===== config.mk =====
export PLATFORM = ihp-sg13g2
export DESIGN_NAME = fifo_sync_fwft
export DESIGN_NICKNAME = d
export VERILOG_FILES = /design/src/rtl/fifo_sync_fwft.sv
export SDC_FILE = /design/constraint.sdc
export NUM_CORES = 1
export LEC_CHECK = 0
export BUFFER_PORTS_ARGS = -buffer_cell sg13g2_buf_4
export CORE_UTILIZATION = 55
export DETAILED_ROUTE_END_ITERATION = 7
export HOLD_SLACK_MARGIN = 0.08
export PLACE_DENSITY = 0.85
export SETUP_SLACK_MARGIN = 0.5
export SLEW_MARGIN = 20
export SYNTH_ARGS = -nofsm -noshare
export SYNTH_HDL_FRONTEND = slang
export SYNTH_SLANG_ARGS = --single-unit

===== constraint.sdc =====
create_clock -name clk -period 1.6 [get_ports clk]
set_input_delay 0.32 -clock clk [delete_from_list [all_inputs] [get_ports clk]]
set_output_delay 0.32 -clock clk [all_outputs]
set_load 0.005 [all_outputs]

===== src/rtl/fifo_sync_fwft.sv =====
// Synchronous first-word-fall-through FIFO with valid/ready on both sides, level flags,
// reject/overwrite full policy and flush. Define FIFO_SYNC_FWFT_STATS_EN for max_count/drop_count.
module fifo_sync_fwft #(
    parameter int DATA_W    = 8,
    parameter int SIZE      = 32,
    parameter int OVERWRITE = 0,
    parameter int AFULL_TH  = SIZE - 4,
    parameter int AEMPTY_TH = 4
) (
    input  logic                  clk,
    input  logic                  aresetn,
    input  logic                  clear,
    input  logic [DATA_W-1:0]     wr_data,
    input  logic                  wr_valid,
    output logic                  wr_ready,
    output logic [DATA_W-1:0]     rd_data,
    output logic                  rd_valid,
    input  logic                  rd_ready,
    output logic [$clog2(SIZE):0] data_count,
    output logic                  full,
    output logic                  empty,
    output logic                  almost_full,
    output logic                  almost_empty,
    output logic                  overflow,
    output logic                  underflow
`ifdef FIFO_SYNC_FWFT_STATS_EN
    ,
    output logic [$clog2(SIZE):0] max_count,
    output logic [15:0]           drop_count
`endif
);

    localparam int          AW       = $clog2(SIZE);
    localparam bit          OVW      = (OVERWRITE != 0);
    localparam logic [AW:0] SIZE_C   = SIZE[AW:0];
    localparam logic [AW:0] AFULL_C  = AFULL_TH[AW:0];
    localparam logic [AW:0] AEMPTY_C = AEMPTY_TH[AW:0];

    logic [DATA_W-1:0] mem [SIZE];
    logic [AW-1:0]     head;
    logic [AW-1:0]     tail;
    logic [AW:0]       count;
    logic [AW:0]       count_nxt;
    logic              push;
    logic              pop;
    logic              lose_oldest;
    logic              ovf_evt;
    logic              unf_evt;

    always_comb begin
        full         = (count == SIZE_C);
        empty        = (count == '0);
        almost_full  = (count >= AFULL_C);
        almost_empty = (count <= AEMPTY_C);
        rd_valid     = !empty;
        wr_ready     = OVW ? 1'b1 : !full;
        data_count   = count;
        // rd_data is forced to zero while empty so reset/flush never expose stale memory
        rd_data      = empty ? '0 : mem[tail];
        push         = wr_valid && wr_ready;
        pop          = rd_valid && rd_ready;
        lose_oldest  = push && full && !pop;
        ovf_evt      = wr_valid && full && !(OVW && pop);
        unf_evt      = rd_ready && empty;
    end

    always_comb begin
        count_nxt = count;
        if (push && !pop && !full)
            count_nxt = count + 1'b1;
        else if (pop && !push)
            count_nxt = count - 1'b1;
    end

    always_ff @(posedge clk or negedge aresetn) begin
        if (!aresetn) begin
            head      <= '0;
            tail      <= '0;
            count     <= '0;
            overflow  <= 1'b0;
            underflow <= 1'b0;
        end else if (clear) begin
            head      <= '0;
            tail      <= '0;
            count     <= '0;
            overflow  <= 1'b0;
            underflow <= 1'b0;
        end else begin
            if (push)
                head <= head + 1'b1;
            if (pop || lose_oldest)
                tail <= tail + 1'b1;
            count     <= count_nxt;
            overflow  <= ovf_evt;
            underflow <= unf_evt;
        end
    end

    // Storage carries no reset; flush leaves contents in place
    always_ff @(posedge clk) begin
        if (push && !clear)
            mem[head] <= wr_data;
    end

`ifdef FIFO_SYNC_FWFT_STATS_EN
    always_ff @(posedge clk or negedge aresetn) begin
        if (!aresetn) begin
            max_count  <= '0;
            drop_count <= '0;
        end else if (clear) begin
            max_count  <= '0;
            drop_count <= '0;
        end else begin
            if (count_nxt > max_count)
                max_count <= count_nxt;
            if (ovf_evt && (drop_count != 16'hFFFF))
                drop_count <= drop_count + 16'd1;
        end
    end
`endif

endmodule


# After elaboration in Yosys (flattened, before gate mapping)

Memory sizes are Yosys's and may differ from the RTL's.
Cells that the tools add are included.

Register bits after elaboration: 18
Bits in writable memories: 256
Input bits: 13
Output and inout port bits: 22
Word-level logic and storage cells: 45
Memories: 1

$add $sub $neg: 4
$lt $le $gt $ge: 2
Eq/ne operators: 1
Muxes and demuxes: 12
Reduce and logical (&&, ||, !) cells: 20

Memories:

| memory | words | bits a word | rd ports | clocked after memory_dff | write ports | line | RTL |
|---|---|---|---|---|---|---|---|
| mem    | 32    | 8           | 1        | 0                        | 1           | 39   | `logic [DATA_W-1:0] mem [SIZE];` |

Operators by type and width:

| cell                                                                                | count |
|---|---|
| 5-bit 2-to-1 mux                                                                    | 4 |
| 6-bit 2-to-1 mux                                                                    | 3 |
| 5-bit by 1-bit adder with 5-bit output, second input constant                       | 2 |
| 1-bit logical AND                                                                   | 10 |
| 8-bit 2-to-1 mux                                                                    | 1 |
| 6-bit by 1-bit adder with 6-bit output, second input constant                       | 1 |
| 6-bit == test, second input constant                                                | 1 |
| 6-bit by 5-bit greater-or-equal comparator with 1-bit output, second input constant | 1 |
| 6-bit by 3-bit less-or-equal comparator with 1-bit output, second input constant    | 1 |
| 6-bit zero test                                                                     | 1 |
| 6-bit by 1-bit subtractor with 6-bit output, second input constant                  | 1 |
| 1-bit zero test                                                                     | 5 |
| 1-bit 2-to-1 mux                                                                    | 4 |
| 2-bit nonzero test                                                                  | 2 |
| 3-bit nonzero test                                                                  | 1 |
| 1-bit logical OR                                                                    | 1 |

# Logic depth before layout (Yosys ltp)

Depth in word-level cells: 8
Mapped depth: 9
Gate-level depth less buffers: 6

# Worst setup path before layout

OpenSTA, ideal clock, no wires.

Path kind: register to output
Start: reg tail[2]
End: out rd_data[2]
Data arrival time: 1.129 ns
Required time: 1.280 ns
Setup slack: 0.151 ns
Cell stages (with the launch flop): 8
Buffers on the path: 3
Cell sequence: dfrbpq_1 -> buf_2 -> buf_4 -> buf_2 -> mux2_1 -> mux4_1 -> a221oi_1 -> a21oi_1

Cells in the longest elaborated chain, start to end: 2

RTL lines:

| what                   | line | RTL |
|---|---|---|
| from (decl)            | 41   | `logic [AW-1:0] tail;` |
| from (signal assigned) | 92   | `tail <= tail + 1'b1;` |
| memory read 32 x 8 bit | -    |  |
| 8-bit 2-to-1 mux       | 59   | `rd_data = empty ? '0 : mem[tail];` |
| to (decl)              | 16   | `output logic [DATA_W-1:0] rd_data,` |

No other way between the ends.

# Final worst setup path

Start: reg tail[2]
End: out rd_data[3]

Same word-level chain as after synthesis.

==> results.sh <==
export IMPL_violations="setup timing"
export IMPL_start_util_pct=55.52
export IMPL_relSlewSlack_pct=78.13
export IMPL_synth_avg_cell_area_um2=25.75
export IMPL_worstSetupEndpointType="output pin"
export IMPL_core_area_um2=43510
export IMPL_power_density_nw_per_um2=587.2
export IMPL_die_y_um=244.6
export IMPL_place_congestion=0.4449
export IMPL_cp_data_arrival_time_ps=1780
export IMPL_p_switching_uw=3227
export IMPL_required_ps=1280
export IMPL_hold_viol_final=0
export IMPL_rsz0062_at_grt="yes"
export IMPL_netlist_instances=938
export IMPL_p_comb_share_pct=11.5
export IMPL_hpwl_mm=32.26
export IMPL_drc=0
export IMPL_synth_commonest_cells="294 x mux2_1, 274 x dfrbpq_1, 59 x mux4_1"
export IMPL_max_freq_mhz=477.0
export IMPL_io_pins=35
export IMPL_p_seq_share_pct=54.0
export IMPL_ant_nets=0
export IMPL_synth_comb_area_leader="multiplexers"
export IMPL_dp_worst_setup_slack_ps=-53.45
export IMPL_clockBufferDepth=3
export IMPL_avgViaCountPerCell=6.706
export IMPL_period_share_pct=131.0
export IMPL_finClkSkew_ps=16.96
export IMPL_synth_cell_type_count=41
export IMPL_intPower_uw=15010
export IMPL_drv_fanout=0
export IMPL_synth_top_area_share_pct=55.57
export IMPL_grt_total_usage_pct=11.31
export IMPL_metal4_usage_pct=1.468
export IMPL_finalPower_uw=18240
export IMPL_setup_viol=8
export IMPL_grt_util_metal3_pct=16.24
export IMPL_synth_simple_area_share_pct=5.183
export IMPL_die_area_um2=59820
export IMPL_power_clock_fraction_pct=34.5
export IMPL_drv_cap=0
export IMPL_clkTransAtPathRegs_ps=30
export IMPL_drtIter0Drc=816
export IMPL_dr_pass1_iters=4
export IMPL_irDropWorstVdd_v=0.007948
export IMPL_routed_via_count=9361
export IMPL_grt_pass1_wl_mm=75.66
export IMPL_n_antenna_cell=0
export IMPL_cts_num_sinks=274
export IMPL_syn_area_um2=24160
export IMPL_muxShareOfSynthArea_pct=31.47
export IMPL_yosysTopAreaCell="dfrbpq_1"
export IMPL_grt_pass1_vias=9437
export IMPL_clock_latency_ps=320
export IMPL_maxSlewViolCount=0
export IMPL_grt_busiest_layer="Metal2"
export IMPL_final_nets=1405
export IMPL_area_delta_synth_final_pct=28.58
export IMPL_rows=55
export IMPL_grt_start_max_net_pins=9
export IMPL_taps=0
export IMPL_p_leak_uw=1.092
export IMPL_swShare_pct=17.69
export IMPL_overflow=0
export IMPL_ys_ff_latch=274
export IMPL_yosys_top_cells_area="dfrbpq_1 56%, mux2_1 22%, mux4_1 9.3%, buf_4 1.5%, nor2_1 1.4%"
export IMPL_yosys_most_used_dff="dfrbpq_1"
export IMPL_cts_root_buf="buf_8"
export IMPL_wirelength_mm=54.54
export IMPL_status="complete, but fails checks"
export IMPL_synth_most_common_cell="mux2_1"
export IMPL_crit_type="reg -> out"
export IMPL_routedWlPerCell_um=39.07
export IMPL_cts_hold_buffers=0
export IMPL_synth_xor_area_share_pct=0.6009
export IMPL_tightest_slew_ps=548.5
export IMPL_critPathLaunchType="flop"
export IMPL_drive_above_1_share_pct=20.99
export IMPL_cts_tree="done"
export IMPL_metal2_usage_pct=29.01
export IMPL_hold_class="in -> reg"
export IMPL_synth_compound_area_share_pct=1.622
export IMPL_antenna_found_initial=0
export IMPL_port_buffers=34
export IMPL_min_period_ps=2097
export IMPL_tns_ps=-2808
export IMPL_die_w_um=244.6
export IMPL_setup_slack_ps=-496.5
export IMPL_cp_max_fo=7
export IMPL_cts_max_level=3
export IMPL_yosysSeqAreaShare_pct=55.57
export IMPL_cts_buffers=44
export IMPL_yosys_warnings=1
[per-layer routing]
layer	part of all wire (%)	routed length, um
Metal4	9.5	5159
Metal5	0.099	54
Metal2	51	28040
Metal3	39	21280
[power by group through the flow]
stage               clock (uW)  sequential (uW)  combinational [uW]
finish                    6290             9840                2100
global route              6510             9860                2210
CTS                       6210             9830                1830
detailed placement           0             9900                1550
global placement             0             9890                1530
floorplan                    0             9850                1090
[area by class of cell]
cell class,instances,area [um2]
flip-flops and latches,274,13440
multi-input cells,545,9663
fillers,1544,12450
clock buffers,50,2072
repair buffers,258,3932
inverters,13,97.98
tie cells,256,1858
[final timing paths]
kind                       slack (ps)     startpoint       endpoint  depth (start not counted)
setup / recovery                 -500        tail[2]     rd_data[3]                          8
hold reg to reg                   310      mem[6][7]      mem[6][7]                          1
hold / removal                    180          clear  data_count[0]                          2
setup reg to reg                   10  data_count[1]     mem[19][0]                         12
max in group asynchronous        1050        aresetn        tail[3]                          2
min in group asynchronous         200        aresetn        head[4]                          1
[kinds of logic after synthesis]
kind of cell / count (synthesis)
XOR/XNOR: 10
AND/OR/NAND/NOR: 142
multiplexers: 354
buffers and inverters: 118
flip-flops: 274
other: 1
AO/OA/AOI/OAI: 39
[registers in the layout, summed over array words and instances, names as in the netlist]
name,count
head,5
overflow,1
underflow,1
data_count,6
mem,256
tail,5
[cells in the final DEF, fill, tap and decap left out, drive strengths merged, types with 13 or more instances in the layout]
cell type	netlist	final
o21ai	19	19
nand2	26	26
mux2	295	295
mux4	59	59
a21oi	13	13
dfrbpq	274	274
nor3	19	19
nor2	46	46
inv	13	13
buf	97	308
tiehi	1	256
[critical path: stages, from the launching register on]
cell,delay [ps]
dfrbpq_2,230
buf_8,100
buf_16,80
buf_1,150
nand2b_1,100
o21ai_1,110
mux4_1,260
a221oi_1,250
buf_4,170
[through the flow]
step	cell area, um2	hold slack (ps)	std cells	util, %
2_1_floorplan	26460	296.7	1193	-
3_3_place_gp	26850	307.5	1273	61.71
3_5_place_dp	26850	307.4	1273	61.71
4_1_cts	30490	152.5	1370	70.08
5_1_grt	31060	139.2	1396	71.39
6_report	31060	178.4	1396	71.39
[timing repair]
action                                  in CTS  in global routing
pin swaps                                   22                 29
endpoints found under the setup margin     289                290
endpoints found under the hold margin        0                  0
setup buffers                               47                 26
resized for setup                          172                 57
Power figures use the tool's default switching activity.
